[config.mk]
export PLATFORM = asap7
export DESIGN_NAME = servo_btn_conditioner_flat
export DESIGN_NICKNAME = d
export VERILOG_FILES = /design/src/rtl/servo_btn_if.sv /design/src/rtl/servo_btn_conditioner.sv /design/src/flat_wrapper.sv
export SDC_FILE = /design/constraint.sdc
export NUM_CORES = 1
export LEC_CHECK = 0
export ABC_AREA = 1
export BUFFER_PORTS_ARGS = -buffer_cell BUFx2_ASAP7_75t_R
export CAP_MARGIN = 20
export CORE_ASPECT_RATIO = 0.9
export CORE_MARGIN = 2.5
export CORE_UTILIZATION = 38
export CORNER = BC
export DETAILED_ROUTE_END_ITERATION = 6
export GPL_TIMING_DRIVEN = 0
export PLACE_DENSITY = 0.63
export SYNTH_ARGS = -nofsm -noshare
export SYNTH_HDL_FRONTEND = slang
export SYNTH_SLANG_ARGS = --single-unit
export TNS_END_PERCENT = 5
[constraint.sdc]
# times in ps, capacitances in fF
create_clock -name clk -period 457 [get_ports clk]
set_input_delay 22.85 -clock clk [delete_from_list [all_inputs] [get_ports clk]]
set_output_delay 22.85 -clock clk [all_outputs]
set_load 1 [all_outputs]
[src/rtl/servo_btn_if.sv]
// Button conditioner bundle: raw active-low buttons and enable toward the
// conditioner, debounced levels and single-cycle step strobes back out.
interface servo_btn_if;
  // Pulses are single-cycle strobes with no backpressure: the consumer must
  // act on every cycle where inc_pulse or dec_pulse is high. Levels are steady.
  logic enable;
  logic pb_inc_n;
  logic pb_dec_n;
  logic inc_pulse;
  logic dec_pulse;
  logic inc_level;
  logic dec_level;

  modport master (
    output enable, pb_inc_n, pb_dec_n,
    input  inc_pulse, dec_pulse, inc_level, dec_level
  );

  modport slave (
    input  enable, pb_inc_n, pb_dec_n,
    output inc_pulse, dec_pulse, inc_level, dec_level
  );
endinterface

[src/rtl/servo_btn_conditioner.sv]
// Synchronise, debounce and pulse-convert the servo inc/dec push-buttons.
// Define SERVO_BTN_AUTOREPEAT_EN to add hold-to-repeat step pulses.
module servo_btn_conditioner #(
  parameter int DEBOUNCE_CYC     = 1000000,
  parameter int REPEAT_DELAY_CYC = 25000000,
  parameter int REPEAT_RATE_CYC  = 5000000
) (
  input logic       clk,
  input logic       rst,
  servo_btn_if.slave btn
);

  if (DEBOUNCE_CYC < 2 || REPEAT_DELAY_CYC < 2 || REPEAT_RATE_CYC < 2) begin : g_param_check
    $error("servo_btn_conditioner: cycle parameters must be >= 2");
  end

  localparam int DB_W = $clog2(DEBOUNCE_CYC);
  localparam logic [DB_W-1:0] DB_LAST = DB_W'(DEBOUNCE_CYC - 1);

  // Channel index 0 = increment, 1 = decrement; all *_n vectors are active-low.
  logic [1:0]      raw_n;
  logic [1:0]      sync1_n;
  logic [1:0]      sync2_n;
  logic [1:0]      stable_n;
  logic [1:0]      stable_nxt_n;
  logic [1:0]      flip;
  logic [1:0]      pressed_nxt;
  logic [1:0]      other_pressed_nxt;
  logic [1:0]      press_ok;
  logic [1:0]      pulse_q;
  logic [1:0]      pulse_nxt;
  logic [DB_W-1:0] db_cnt     [2];
  logic [DB_W-1:0] db_cnt_nxt [2];

  assign raw_n = {btn.pb_dec_n, btn.pb_inc_n};

  always_ff @(posedge clk) begin
    if (rst) begin
      sync1_n <= 2'b11;
      sync2_n <= 2'b11;
    end else begin
      sync1_n <= raw_n;
      sync2_n <= sync1_n;
    end
  end

  always_comb begin
    for (int i = 0; i < 2; i++) begin
      flip[i]         = 1'b0;
      stable_nxt_n[i] = stable_n[i];
      db_cnt_nxt[i]   = '0;
      if (sync2_n[i] != stable_n[i]) begin
        if (db_cnt[i] == DB_LAST) begin
          flip[i]         = 1'b1;
          stable_nxt_n[i] = sync2_n[i];
        end else begin
          db_cnt_nxt[i] = db_cnt[i] + 1'b1;
        end
      end
    end
  end

  always_ff @(posedge clk) begin
    if (rst) begin
      stable_n <= 2'b11;
      for (int i = 0; i < 2; i++) db_cnt[i] <= '0;
    end else begin
      stable_n <= stable_nxt_n;
      for (int i = 0; i < 2; i++) db_cnt[i] <= db_cnt_nxt[i];
    end
  end

  // Decisions use the post-edge debounced state so simultaneous presses
  // block each other and levels/pulses land on the same edge.
  assign pressed_nxt       = ~stable_nxt_n;
  assign other_pressed_nxt = {pressed_nxt[0], pressed_nxt[1]};
  assign press_ok          = flip & stable_n & ~other_pressed_nxt & {2{btn.enable}};

`ifdef SERVO_BTN_AUTOREPEAT_EN
  localparam int RP_MAX = (REPEAT_DELAY_CYC > REPEAT_RATE_CYC) ? REPEAT_DELAY_CYC : REPEAT_RATE_CYC;
  localparam int RP_W   = $clog2(RP_MAX);
  localparam logic [RP_W-1:0] RP_DELAY_LAST = RP_W'(REPEAT_DELAY_CYC - 1);
  localparam logic [RP_W-1:0] RP_RATE_LAST  = RP_W'(REPEAT_RATE_CYC - 1);

  typedef enum logic [1:0] {
    ST_IDLE   = 2'd0,
    ST_DELAY  = 2'd1,
    ST_REPEAT = 2'd2
  } rpt_state_t;

  rpt_state_t      rpt_state     [2];
  rpt_state_t      rpt_state_nxt [2];
  logic [RP_W-1:0] rpt_cnt       [2];
  logic [RP_W-1:0] rpt_cnt_nxt   [2];
  logic [1:0]      rpt_pulse;
  logic [1:0]      rpt_abort;

  assign rpt_abort = ~pressed_nxt | other_pressed_nxt | {2{~btn.enable}};

  always_ff @(posedge clk) begin
    if (rst) begin
      for (int i = 0; i < 2; i++) begin
        rpt_state[i] <= ST_IDLE;
        rpt_cnt[i]   <= '0;
      end
    end else begin
      for (int i = 0; i < 2; i++) begin
        rpt_state[i] <= rpt_state_nxt[i];
        rpt_cnt[i]   <= rpt_cnt_nxt[i];
      end
    end
  end

  always_comb begin
    for (int i = 0; i < 2; i++) begin
      rpt_state_nxt[i] = rpt_state[i];
      rpt_cnt_nxt[i]   = '0;
      rpt_pulse[i]     = 1'b0;
      if (rpt_abort[i]) begin
        rpt_state_nxt[i] = ST_IDLE;
      end else begin
        case (rpt_state[i])
          ST_IDLE: begin
            if (press_ok[i]) rpt_state_nxt[i] = ST_DELAY;
          end
          ST_DELAY: begin
            if (rpt_cnt[i] == RP_DELAY_LAST) begin
              rpt_pulse[i]     = 1'b1;
              rpt_state_nxt[i] = ST_REPEAT;
            end else begin
              rpt_cnt_nxt[i] = rpt_cnt[i] + 1'b1;
            end
          end
          ST_REPEAT: begin
            if (rpt_cnt[i] == RP_RATE_LAST) begin
              rpt_pulse[i] = 1'b1;
            end else begin
              rpt_cnt_nxt[i] = rpt_cnt[i] + 1'b1;
            end
          end
          default: rpt_state_nxt[i] = ST_IDLE;
        endcase
      end
    end
  end

  assign pulse_nxt = press_ok | rpt_pulse;
`else
  assign pulse_nxt = press_ok;
`endif

  always_ff @(posedge clk) begin
    if (rst) pulse_q <= 2'b00;
    else     pulse_q <= pulse_nxt;
  end

  assign btn.inc_pulse = pulse_q[0];
  assign btn.dec_pulse = pulse_q[1];
  assign btn.inc_level = ~stable_n[0];
  assign btn.dec_level = ~stable_n[1];

endmodule

[src/flat_wrapper.sv]
// flat-port wrapper written by rule: the top's interface ports become plain ports
module servo_btn_conditioner_flat 
#(
  parameter int DEBOUNCE_CYC     = 1000000,
  parameter int REPEAT_DELAY_CYC = 25000000,
  parameter int REPEAT_RATE_CYC  = 5000000
)
  (clk, rst, btn_enable, btn_pb_inc_n, btn_pb_dec_n, btn_inc_pulse, btn_dec_pulse, btn_inc_level, btn_dec_level);
  servo_btn_if btn_i ();
  input logic clk;
  input logic rst;
  input wire logic [$bits(btn_i.enable)-1:0] btn_enable;
  input wire logic [$bits(btn_i.pb_inc_n)-1:0] btn_pb_inc_n;
  input wire logic [$bits(btn_i.pb_dec_n)-1:0] btn_pb_dec_n;
  output wire logic [$bits(btn_i.inc_pulse)-1:0] btn_inc_pulse;
  output wire logic [$bits(btn_i.dec_pulse)-1:0] btn_dec_pulse;
  output wire logic [$bits(btn_i.inc_level)-1:0] btn_inc_level;
  output wire logic [$bits(btn_i.dec_level)-1:0] btn_dec_level;
  assign btn_i.enable = btn_enable;
  assign btn_i.pb_inc_n = btn_pb_inc_n;
  assign btn_i.pb_dec_n = btn_pb_dec_n;
  assign btn_inc_pulse = btn_i.inc_pulse;
  assign btn_dec_pulse = btn_i.dec_pulse;
  assign btn_inc_level = btn_i.inc_level;
  assign btn_dec_level = btn_i.dec_level;
  servo_btn_conditioner #(.DEBOUNCE_CYC(DEBOUNCE_CYC), .REPEAT_DELAY_CYC(REPEAT_DELAY_CYC), .REPEAT_RATE_CYC(REPEAT_RATE_CYC)) u_core (.clk(clk), .rst(rst), .btn(btn_i));
endmodule
# ---- Yosys cells after proc, flatten, opt, wreduce, memory -nomap -nowiden
# Memory sizes are Yosys's and may differ from the RTL's.
# Cells that the tools add are included.
dict set report totals {
  reg_bits 8
  mem_bits_rw 40
  input_bits 5
  output_inout_bits 4
  elab_cells 37
  mem_count 1
}
dict set report classes {
  add_sub_neg 2
  eq_ne 4
  mux 17
  bitwise 9
}
# memory words word_bits read_ports rd_ports_with_merged_regs write_ports line
set memory_table {}
lappend memory_table {u_core.db_cnt 2 20 2 0 2 servo_btn_conditioner.sv:32} ;# logic [DB_W-1:0] db_cnt [2];
# cell n
set op_table {}
lappend op_table {{20-bit two-way mux} 6}
lappend op_table {{20-bit by 1-bit adder with 20-bit output (second input constant)} 2}
lappend op_table {{20-bit == test (second input constant)} 2}
lappend op_table {{1-bit two-way mux} 11}
lappend op_table {{2-bit AND} 3}
lappend op_table {{2-bit inverter} 2}
lappend op_table {{1-bit inequality test} 2}
lappend op_table {{1-bit inverter} 2}
lappend op_table {{1-bit OR} 2}

# ---- Longest topological paths before layout
# Gate-level depths: netlist of run 1.
dict set report logic_depth {
  word_depth 7
  ltp_mapped 8
  mapped_depth_nobuf 8
}

# ---- Worst setup path after synthesis of run 1
# Ideal clock, no wire load.
dict set report synth_path {
  path_type {flip-flop to flip-flop}
  start {memory u_core.db_cnt[0][14] in the netlist's numbering}
  end {memory u_core.db_cnt[0][2] in the netlist's numbering}
  setup_time_ps 15.1
  t_arrival_ps 173.4
  t_required_ps 441.9
  path_slack_ps 268.5
  stages_incl_launch_ff 9
  path_buffers 1
  period_less_slack_ps 188.5
  cell_sequence {DFFHQNx1 > INVx1 > NAND2x1 > NOR2x1 > NAND2x1 > NOR2x2 > AOI21x1 > BUFx6f > AND3x4}
}
# element line
set synth_lines {}
lappend synth_lines {{from (decl)} servo_btn_conditioner.sv:32}

==> results.tsv, run 1 <==
stage	metric	value	unit
cells_and_area	nets@finish	336	
power	LEAKAGE	0.02620	µW
worst_setup_path	CP cell instances	INVx1 > NAND2x1 > NOR2x1 > NAND2x1 > NOR2x2 > AOI21x1 > BUFx6f > AND3x4	
hold_path	Hold Crit Class	input port to register	
floorplanning	chip height	14.70	µm
power	part of the power in registers	56.0	%
cells_and_area	fill count	499	
logic_synthesis	most numerous cell in the Yosys netlist	NOR2x1	
sta	Tmin final	203.2	ps
sta	hold_ws	7.223	ps
drt	drt wl/cell	1.396	µm
drt	vias per cell	5.545	
logic_synthesis	synth warn	1	
worst_setup_path	Req. time, crit path	493	ps
logic_synthesis	top cell type's share of synthesized area	35.27	%
cells_and_area	# diodes	0	
clocking	CTS tree	done	
sta	worst rel slew slack	80.55	%
sta	RSZ-0062 raised after global routing	false	
clocking	Clk Latency, worst-skew pair	45	ps
hold_path	min-delay src	rst	
drt	1st-pass router iterations	2	
hold_path	sink of the worst hold path	u_core.sync1_n[1]$_SDFF_PP1_	
floorplanning	DIE AREA	231.8	µm²
global_routing	first-pass GRT wire length	955	µm
logic_synthesis	ys flop type	DFFHQNx1	
sta	Fin Clk Skew	3.440	ps
worst_setup_path	Crit. End Element	register	
worst_setup_path	Worst R2R Setup Slack	254	ps
clocking	clk buf depth	2	
worst_setup_path	FF-to-FF Start	u_core.db_cnt[0][14]$_SDFF_PP0_	
sta	Fin Setup TNS	0	ps
worst_setup_path	CP max-delay cell	DFFHQNx1	
flow_run	max-cap violation count	0	
logic_synthesis	Seq/Total Area, Yosys	35.27	%
sta	endpoints failing hold	0	
logic_synthesis	FFs w/ async S/R, synth	0	%
worst_setup_path	worst stage delay on the critical path	54	ps
drt	M3 wire length	247	µm
power	combinational share of power	2.5	%
logic_synthesis	Synth Register Bits	48	
drt	WL M2	269	µm
logic_synthesis	top cells by area, synth	DFFHQNx1, NOR2x1, NAND2x1, NAND3x1, INVx1	
worst_setup_path	worst path buffer plus inverter count	2	
placement	Final HPWL DP	439.4	µm
power	P_sw	63.23	µW
placement	port bufs	8	
floorplanning	# rows	35	
clocking	clock root cell	BUFx4	
drt	Post-DRT Antenna Nets	0	
power	switching share of power	22.36	%
clocking	clock sinks	48	
drt	DR DRC count	0	
sta	Slew Viols, Final	0	
logic_synthesis	Post-Synthesis Cells	312	
global_routing	gr usage total	3.117	%
logic_synthesis	Mapped Area	39.69	µm²
global_routing	pin count of the biggest net entering global routing	17	
placement	Final Wtd Congestion	0.5224	
floorplanning	die width	15.77	µm
worst_setup_path	Crit path arrival time	240	ps
global_routing	vias in the first global route	2133	
worst_setup_path	Worst path top cell family by delay	simple AND/OR/NAND/NOR gates	
power	Pwr per Cell Area	6466	nW/µm²
worst_setup_path	Crit Path Max Fanout	10	
drt	Detailed Route Iter0 Violations	54	
floorplanning	I/O pin count	9	
global_routing	GRT overflow	0	
cells_and_area	share of layout cells above drive strength 1	22.29	%
clocking	CTS HTree Levels	2	
logic_synthesis	Commonest cells post-synth	NOR2x1, DFFHQNx1, NAND2x1	
cells_and_area	synthesis-to-finish area growth	10.21	%
worst_setup_path	R2R cell count	8	
power	maximum VDD drop	2.190	mV
worst_setup_path	Top cell by count, worst path	NAND2x1	
power	Clock Power Share	41.5	%
sta	Worst Tran Pin Value	62.24	ps
clocking	post-CTS setup buffers	0	
drt	routed wl M4	34	µm
clocking	CTS Buf Count	5	
worst_setup_path	Startpoint Class	register	
logic_synthesis	average size of a mapped cell	0.1272	µm²
logic_synthesis	syn_nets	317	
clocking	clk slew on worst S/H paths	24	ps
worst_setup_path	r2r endpoint	u_core.db_cnt[0][9]$_SDFF_PP0_	
outcome	run status	completed	
logic_synthesis	Unique masters post-synth	24	
sta	setup violators final	0	
logic_synthesis	area leader, netlist	DFFHQNx1	
sta	max frequency	4.920	GHz
power	internal power	219.6	µW
floorplanning	core area	101.0	µm²
floorplanning	Initial Utilization	39.28	%
hold_path	worst hold path depth	3	
worst_setup_path	crit path kind	register to register	
sta	crit share post-route	44.47	%
drt	Post-Route WL	561	µm
drt	via count	2229	
-- kinds of logic after synthesis --
family	count (synthesis)	synth area share (%)
flops	48	35.27
simple gates	174	44.53
xor+xnor	15	6.062
compound gates	29	8.156
buf+inv	46	5.988
-- worst max-delay path by stage --
stage | from | end | slack (ps) | cells after the start
after floorplan | u_core.db_cnt[0][14]$_SDFF_PP0_ | u_core.db_cnt[0][2]$_SDFF_PP0_ | 269 | 8
after global placement | u_core.db_cnt[0][14]$_SDFF_PP0_ | u_core.db_cnt[0][15]$_SDFF_PP0_ | 252 | 8
after detailed placement | u_core.db_cnt[0][14]$_SDFF_PP0_ | u_core.db_cnt[0][15]$_SDFF_PP0_ | 253 | 8
after CTS | u_core.db_cnt[0][14]$_SDFF_PP0_ | u_core.db_cnt[0][9]$_SDFF_PP0_ | 254 | 8
after global routing | u_core.db_cnt[0][0]$_SDFF_PP0_ | u_core.db_cnt[0][16]$_SDFF_PP0_ | 246 | 6
final | u_core.db_cnt[0][14]$_SDFF_PP0_ | u_core.db_cnt[0][9]$_SDFF_PP0_ | 254 | 8
-- registers in the layout, summed over array words and instances (netlist names) --
| register | count |
|---|---|
| u_core.stable_n | 2 |
| u_core.pulse_q | 2 |
| u_core.sync2_n | 2 |
| u_core.db_cnt | 40 |
| u_core.sync1_n | 2 |
-- final cells by class --
cell class | count | area [µm²] | share of cell area, %
multi-input combinational | 218 | 23.31 | 53.30
sequential | 48 | 14.00 | 32.00
tap | 70 | 2.041 | 4.667
inverter | 42 | 1.852 | 4.233
clock buffer | 6 | 0.9477 | 2.167
timing repair buffer | 12 | 0.8748 | 2.000
buffer | 4 | 0.5249 | 1.200
clock inverter | 2 | 0.1895 | 0.4333
-- power groups by stage --
| stage | clock network, µW | logic (µW) | registers, µW |
|---|---|---|---|
| floorplan | 0 | 4.85 | 165 |
| global placement | 0 | 6.31 | 165 |
| detailed placement | 0 | 6.37 | 165 |
| CTS | 119 | 7.10 | 158 |
| global route | 124 | 7.47 | 158 |
| finish | 117 | 7.05 | 158 |
-- metal layers --
layer / track usage (%) / up-vias / share of wire (%)
M6: 0 / 0 / 0
M1: - / 1003 / -
M5: 0.8871 / 0 / 1.8
M2: 7.616 / 1182 / 48
M7: 0 / - / 0
M4: 1.175 / 10 / 6.1
M3: 5.538 / 34 / 44
-- metrics by stage --
step	setup WS, ps	std cells	area, µm²	total power [µW]	util, %
after floorplan	268.5	312	39.69	169.7	-
after global placement	251.6	390	42.31	171.1	41.88
after detailed placement	252.7	390	42.31	171.2	41.88
after CTS	254.3	402	43.74	284.7	43.29
after global routing	245.8	402	43.74	289.6	43.29
final	253.8	402	43.74	282.8	43.29
-- timing repair --
action / 4_1_cts / 5_1_grt
hold endpoints to repair: 2 / 0
hold buffers: 4 / 0
resized for setup: 0 / 0
-- cells in the final DEF (no fill, tap or decap), drive strengths merged, types with 10 or more instances in the layout --
cell type	count
NAND3	13
NAND2	50
NOR2	61
INV	44
BUF	22
DFFHQN	48
AND3	17
OAI21	10
AND2	18
AOI21	13
XOR2	11
-- tightest hold or removal path, delay by kind of cell --
family        cells  cell delay (ps)
simple gates      1               16
buf+inv           2               26
Note: power is estimated with default switching activity, not from simulation.
==> run 2: changes to the inputs <==
Settings changed: ABC_AREA 1 to 0, PLACE_DENSITY 0.63 to 0.66.
Clock period 457 ps to 176 ps, I/O delays scaled along.
==> results.tsv, run 2 <==
stage	metric	value	unit	change
sta	Tmin final	204.6	ps	+1.382 ps
power	Pwr per Cell Area	21080	nW/µm²	+230%
drt	Post-Route WL	466	µm	-17%
logic_synthesis	FFs w/ async S/R, synth	0	%	unchanged
power	LEAKAGE	0.02479	µW	-5.4%
logic_synthesis	Commonest cells post-synth	DFFHQNx1, AND3x1, NAND2x1		
sta	setup violators final	42		+42
logic_synthesis	Post-Synthesis Cells	218		-30%
clocking	CTS HTree Levels	2		unchanged
worst_setup_path	Crit. End Element	register		
sta	RSZ-0062 raised after global routing	true		
floorplanning	DIE AREA	194.2	µm²	-16%
logic_synthesis	Synth Register Bits	48		unchanged
clocking	clock root cell	BUFx2		
worst_setup_path	crit path kind	register to register		
global_routing	GRT overflow	0		unchanged
logic_synthesis	most numerous cell in the Yosys netlist	DFFHQNx1		
global_routing	pin count of the biggest net entering global routing	16		-1
floorplanning	# rows	30		-14%
global_routing	first-pass GRT wire length	786	µm	-18%
cells_and_area	flip-flop count of the largest register after layout	40		unchanged
sta	Fin Clk Skew	4.818	ps	+1.379 ps
worst_setup_path	Worst path top cell family by delay	simple AND/OR/NAND/NOR gates		
cells_and_area	most frequent cells in the layout	DFFHQNx1, AND3x1, BUFx2		
placement	port bufs	8		unchanged
sta	Slew Viols, Final	0		unchanged
clocking	Clk Latency, worst-skew pair	43	ps	-2 ps
power	maximum VDD drop	7.371	mV	+240%
cells_and_area	Most flops, register	u_core.db_cnt		
logic_synthesis	Seq/Total Area, Yosys	46.15	%	+11 points
worst_setup_path	Startpoint Class	register		
worst_setup_path	worst path buffer plus inverter count	0		-2
logic_synthesis	ys flop type	DFFHQNx1		
worst_setup_path	FF-to-FF Start	u_core.db_cnt[0][7]$_SDFF_PP0_		
sta	worst rel slew slack	85.70	%	+5.2 points
global_routing	vias in the first global route	1809		-15%
cells_and_area	synthesis-to-finish area growth	21.25	%	
flow_run	max-cap violation count	0		unchanged
drt	vias per cell	6.037		+8.9%
outcome	failing checks	negative setup slack		
drt	via count	1938		-13%
cells_and_area	commonest non-fill, non-tap cell in the layout	DFFHQNx1		
floorplanning	I/O pin count	9		unchanged
logic_synthesis	Unique masters post-synth	27		+13%
power	Tot Pwr	775.0	µW	+170%
logic_synthesis	area leader, netlist	DFFHQNx1		
placement	Final Wtd Congestion	0.5134		-1.7%
cells_and_area	share of layout cells above drive strength 1	37.55	%	+15 points
drt	1st-pass router iterations	3		+1
clocking	clk buf depth	2		unchanged
worst_setup_path	crit path from	u_core.db_cnt[0][7]$_SDFF_PP0_		
sta	Fin Setup TNS	-830.9	ps	-830.9 ps
drt	Post-DRT Antenna Nets	0		unchanged
sta	max frequency	4.887	GHz	-0.68%
clocking	CTS tree	done		
cells_and_area	# diodes	0		unchanged
clocking	CTS Buf Count	5		unchanged
worst_setup_path	Crit path arrival time	239	ps	about the same
worst_setup_path	CP cell instances	OR4x1 > OR4x2 > OR3x4 > XOR2x2 > AND2x2		
drt	DR DRC count	0		unchanged
hold_path	min-delay src	btn_enable		
clocking	clock sinks	48		unchanged
drt	Detailed Route Iter0 Violations	37		-31%
floorplanning	Initial Utilization	40.08	%	+0.80 points
floorplanning	chip height	13.47	µm	-8.3%
sta	crit share post-route	116.3	%	+72 points
cells_and_area	nets@finish	265		-21%
floorplanning	die width	14.42	µm	-8.6%
sta	worst setup margin	-28.62	ps	-282.4 ps
logic_synthesis	top cell type's share of synthesized area	46.15	%	+11 points
sta	Worst Tran Pin Value	45.75	ps	-16.49 ps
worst_setup_path	Crit Path Max Fanout	6		-4
worst_setup_path	worst stage delay on the critical path	52	ps	about the same
hold_path	Hold Crit Class	input port to register		
floorplanning	core area	75.67	µm²	-25%
worst_setup_path	CP max-delay cell	DFFHQNx2		
drt	drt wl/cell	1.452	µm	+4.0%
logic_synthesis	syn_nets	223		-30%
logic_synthesis	top cells by area, synth	DFFHQNx1, AND3x1, NAND2x1, OR3x1, XOR2x2		
outcome	run status	finished with violations		
logic_synthesis	average size of a mapped cell	0.1391	µm²	+9.4%
sta	endpoints failing hold	0		unchanged
logic_synthesis	synth warn	1		unchanged
placement	Final HPWL DP	316	µm	-28%
logic_synthesis	Mapped Area	30.33	µm²	-24%
global_routing	gr usage total	2.981	%	-0.14 points
clocking	clk slew on worst S/H paths	34	ps	+10 ps
worst_setup_path	Req. time, crit path	211	ps	-283 ps
==> run 2: cell types whose count changed in the layout (fill, tap and decap cells not counted), sizes merged, moves of 15 or more <==
cell,previous run,this run
NOR2,61,4
INV,44,10
BUF,22,51
NAND2,50,26
OR3,1,18
AND3,17,32
==> run 2: layer usage <==
| metal | routed length [µm] | vias up | part of all wire (%) | global-route usage (%) |
|---|---|---|---|---|
| M6 | 0 | 0 | 0 | 0 |
| M2 | 210 | 1049 | 45 | 6.797 |
| M5 | 11 | 0 | 2.4 | 0.8549 |
| M1 | - | 836 | - | - |
| M3 | 225 | 35 | 48 | 5.616 |
| M4 | 19 | 18 | 4.1 | 1.202 |
| M7 | 0 | - | 0 | 0 |
==> run 2: logic make-up (layout without fill, tap and decap cells) <==
logic type	after synthesis	count (layout)	synth area share, %
and+or+nand+nor	132	132	41.35
DFF	48	48	46.15
buffers and inverters	18	61	3.413
AOI/OAI and AO/OA	10	10	3.750
xor gates and xnor gates	10	10	5.337
==> run 2: final timing paths <==
| path | endpoint | slack, ps | cells past startpoint |
|---|---|---|---|
| hold / removal | u_core.pulse_q[0]$_SDFF_PP0_ | 10 | 5 |
| setup / recovery | u_core.db_cnt[0][16]$_SDFF_PP0_ | -29 | 5 |
| setup reg to reg | u_core.db_cnt[0][16]$_SDFF_PP0_ | -29 | 5 |
| hold reg to reg | u_core.sync2_n[1]$_SDFF_PP1_ | 32 | 1 |
==> run 2: layout make-up <==
cell class	instances	area (µm²)
Tap cell	60	1.750
Clock buffer	8	1.356
Sequential cell	48	14.03
Buffer	7	0.6269
Fill cell	351	38.90
Multi-Input combinational cell	152	15.64
Inverter	10	0.4374
Timing Repair Buffer	36	2.931
==> run 2: power by group <==
group	internal [µW]	switching [µW]
Sequential	410	1.48
Combinational	11.1	8.34
Clock	204	140
Total	625	150
==> run 2: through the flow <==
stage / setup WS, ps / instance area [µm²] / hold WS [ps] / util (%) / instances
after floorplan: -45.70 / 30.33 / 10.78 / - / 218
after global placement: -52.40 / 32.66 / 25.10 / 43.16 / 286
after detailed placement: -52.81 / 32.66 / 25.07 / 43.16 / 286
after CTS: -36.53 / 36.35 / 9.475 / 48.03 / 317
after global routing: -34.54 / 36.77 / 8.034 / 48.59 / 321
final: -28.62 / 36.77 / 9.799 / 48.59 / 321
==> run 2: tightest hold or removal path: cells and delay by family <==
| kind | cells | cell delay, ps |
|---|---|---|
| and+or+nand+nor | 2 | 22 |
| buffers and inverters | 3 | 36 |
==> run 2: repair_timing <==
item                                   in CTS  in global routing
hold buffers                               11                  0
endpoints found under the hold margin       8                  0
setup buffers                              12                  5
resized for setup                          11                  1
setup endpoints to repair                  44                 42
gates cloned                                0                  0
pin swaps                                  19                 14
==> run 3: changes to the inputs <==
Settings changed: MAX_ROUTING_LAYER set to M5.
==> results.tsv, run 3 (synthesis results as in run 2) <==
stage	metric	value	unit	change
drt	via count	1922		-0.83%
power	Pwr per Cell Area	21100	nW/µm²	+0.11%
cells_and_area	nets@finish	265		unchanged
floorplanning	chip height	13.47	µm	unchanged
worst_setup_path	Req. time, crit path	211	ps	about the same
floorplanning	DIE AREA	194.2	µm²	unchanged
cells_and_area	fin util	48.59	%	unchanged
sta	endpoints failing hold	0		unchanged
floorplanning	core area	75.67	µm²	unchanged
cells_and_area	most frequent cells in the layout	DFFHQNx1, AND3x1, BUFx2		
cells_and_area	flip-flop count of the largest register after layout	40		unchanged
drt	Detailed Route Iter0 Violations	24		-35%
cells_and_area	# diodes	0		unchanged
placement	DP Worst Slack	-52.85	ps	-0.04130 ps
worst_setup_path	crit path kind	register to register		
sta	worst setup margin	-29.54	ps	-0.9213 ps
power	LEAKAGE	0.02479	µW	about the same
global_routing	GRT overflow	0		unchanged
worst_setup_path	Startpoint Class	register		
cells_and_area	synthesis-to-finish area growth	21.25	%	unchanged
drt	Post-Route WL	467	µm	+0.21%
floorplanning	die width	14.42	µm	unchanged
sta	Fin Clk Skew	4.951	ps	+0.1322 ps
clocking	Clk Latency, worst-skew pair	43	ps	about the same
global_routing	vias in the first global route	1808		-0.055%
outcome	failing checks	negative setup slack		
sta	Slew Viols, Final	0		unchanged
worst_setup_path	Crit Path Max Fanout	6		unchanged
floorplanning	# rows	30		unchanged
sta	RSZ-0062 raised after global routing	true		
drt	drt wl/cell	1.455	µm	+0.21%
clocking	clk slew on worst S/H paths	34	ps	about the same
sta	crit share post-route	116.8	%	+0.52 points
hold_path	Hold Crit Class	input port to register		
drt	Post-DRT Antenna Nets	0		unchanged
global_routing	gr usage total	3.863	%	+0.88 points
power	maximum VDD drop	7.398	mV	+0.37%
global_routing	pin count of the biggest net entering global routing	16		unchanged
cells_and_area	Most flops, register	u_core.db_cnt		
clocking	CTS HTree Levels	2		unchanged
placement	Final HPWL DP	316	µm	unchanged
clocking	clock root cell	BUFx2		
cells_and_area	fill count	351		unchanged
worst_setup_path	Crit. End Element	register		
global_routing	first-pass GRT wire length	783	µm	-0.38%
cells_and_area	commonest non-fill, non-tap cell in the layout	DFFHQNx1		
cells_and_area	fin cells	321		unchanged
clocking	CTS tree	done		
sta	worst rel slew slack	85.73	%	about the same
clocking	clock sinks	48		unchanged
floorplanning	Initial Utilization	40.08	%	unchanged
sta	max frequency	4.865	GHz	-0.45%
outcome	run status	finished with violations		
worst_setup_path	Crit path arrival time	240	ps	about the same
flow_run	max-cap violation count	0		unchanged
floorplanning	I/O pin count	9		unchanged
placement	Placed Instances	286		unchanged
drt	vias per cell	5.988		-0.83%
placement	Final Wtd Congestion	0.5521		+7.5%
drt	DR DRC count	0		unchanged
sta	setup violators final	42		unchanged
cells_and_area	share of layout cells above drive strength 1	37.55	%	unchanged
sta	Tmin final	205.5	ps	+0.9213 ps
clocking	clk buf depth	2		unchanged
sta	Worst Tran Pin Value	45.65	ps	-0.09961 ps
clocking	CTS Buf Count	5		unchanged
placement	port bufs	8		unchanged
drt	1st-pass router iterations	4		+1
## run 3: area by class of cell
cell class	count	area, µm²	area share (%)
Tap cell	60	1.750	4.758
Buffer	7	0.6269	1.705
Clock buffer	8	1.356	3.688
Timing Repair Buffer	36	2.931	7.970
Inverter	10	0.4374	1.190
Sequential cell	48	14.03	38.14
Multi-Input combinational cell	152	15.64	42.55
## run 3: per-stage QoR
| stage | hold slack (ps) | setup TNS (ps) | total power [µW] | cell area [µm²] |
|---|---|---|---|---|
| after global placement | 25.11 | -1351 | 440.5 | 32.66 |
| after detailed placement | 25.07 | -1383 | 440.5 | 32.66 |
| final | 9.501 | -833.4 | 775.8 | 36.77 |
| after global routing | 8.030 | -1101 | 790.5 | 36.77 |
| after floorplan | 10.78 | -899.3 | 436.5 | 30.33 |
| after CTS | 9.467 | -864.3 | 779.6 | 36.35 |
## run 3: worst max-delay path, cell delays in order, from the launching register on
cell      delay [ps]
DFFHQNx1          43
OR5x1             39
OR4x2             40
OR3x4             37
XOR2x2            25
AND2x2            14
## run 3: where the power goes
group | switching [µW] | leakage [µW] | total (µW) | internal [µW]
Sequential | 1.49 | 0.00781 | 412 | 410
Combinational | 8.30 | 0.0158 | 19.4 | 11.1
Clock | 141 | 0.00122 | 345 | 204
## run 3: metal layers
metal	global-route usage (%)	vias to the layer above	routed length, µm
M6	-	0	0
M3	5.631	47	224
M5	0.8549	0	11
M2	6.726	1022	208
M4	1.202	17	22
M7	-	-	0
M1	-	836	-
## run 3: what timing repair did
| action | CTS | global route |
|---|---|---|
| resized for setup | 11 | 1 |
| endpoints found under the hold margin | 8 | 0 |
| setup buffers | 12 | 5 |
| endpoints found under the setup margin | 44 | 42 |
| pin swaps | 19 | 13 |
| hold buffers | 11 | 0 |
## run 3: final timing paths
path                                  startpoint                               to  slack [ps]  cells after the start
setup reg to reg  u_core.db_cnt[0][4]$_SDFF_PP0_  u_core.db_cnt[0][16]$_SDFF_PP0_         -30                      5
hold reg to reg     u_core.sync1_n[1]$_SDFF_PP1_     u_core.sync2_n[1]$_SDFF_PP1_          32                      1
setup / recovery  u_core.db_cnt[0][4]$_SDFF_PP0_  u_core.db_cnt[0][16]$_SDFF_PP0_         -30                      5
hold / removal                        btn_enable     u_core.pulse_q[0]$_SDFF_PP0_          10                      5
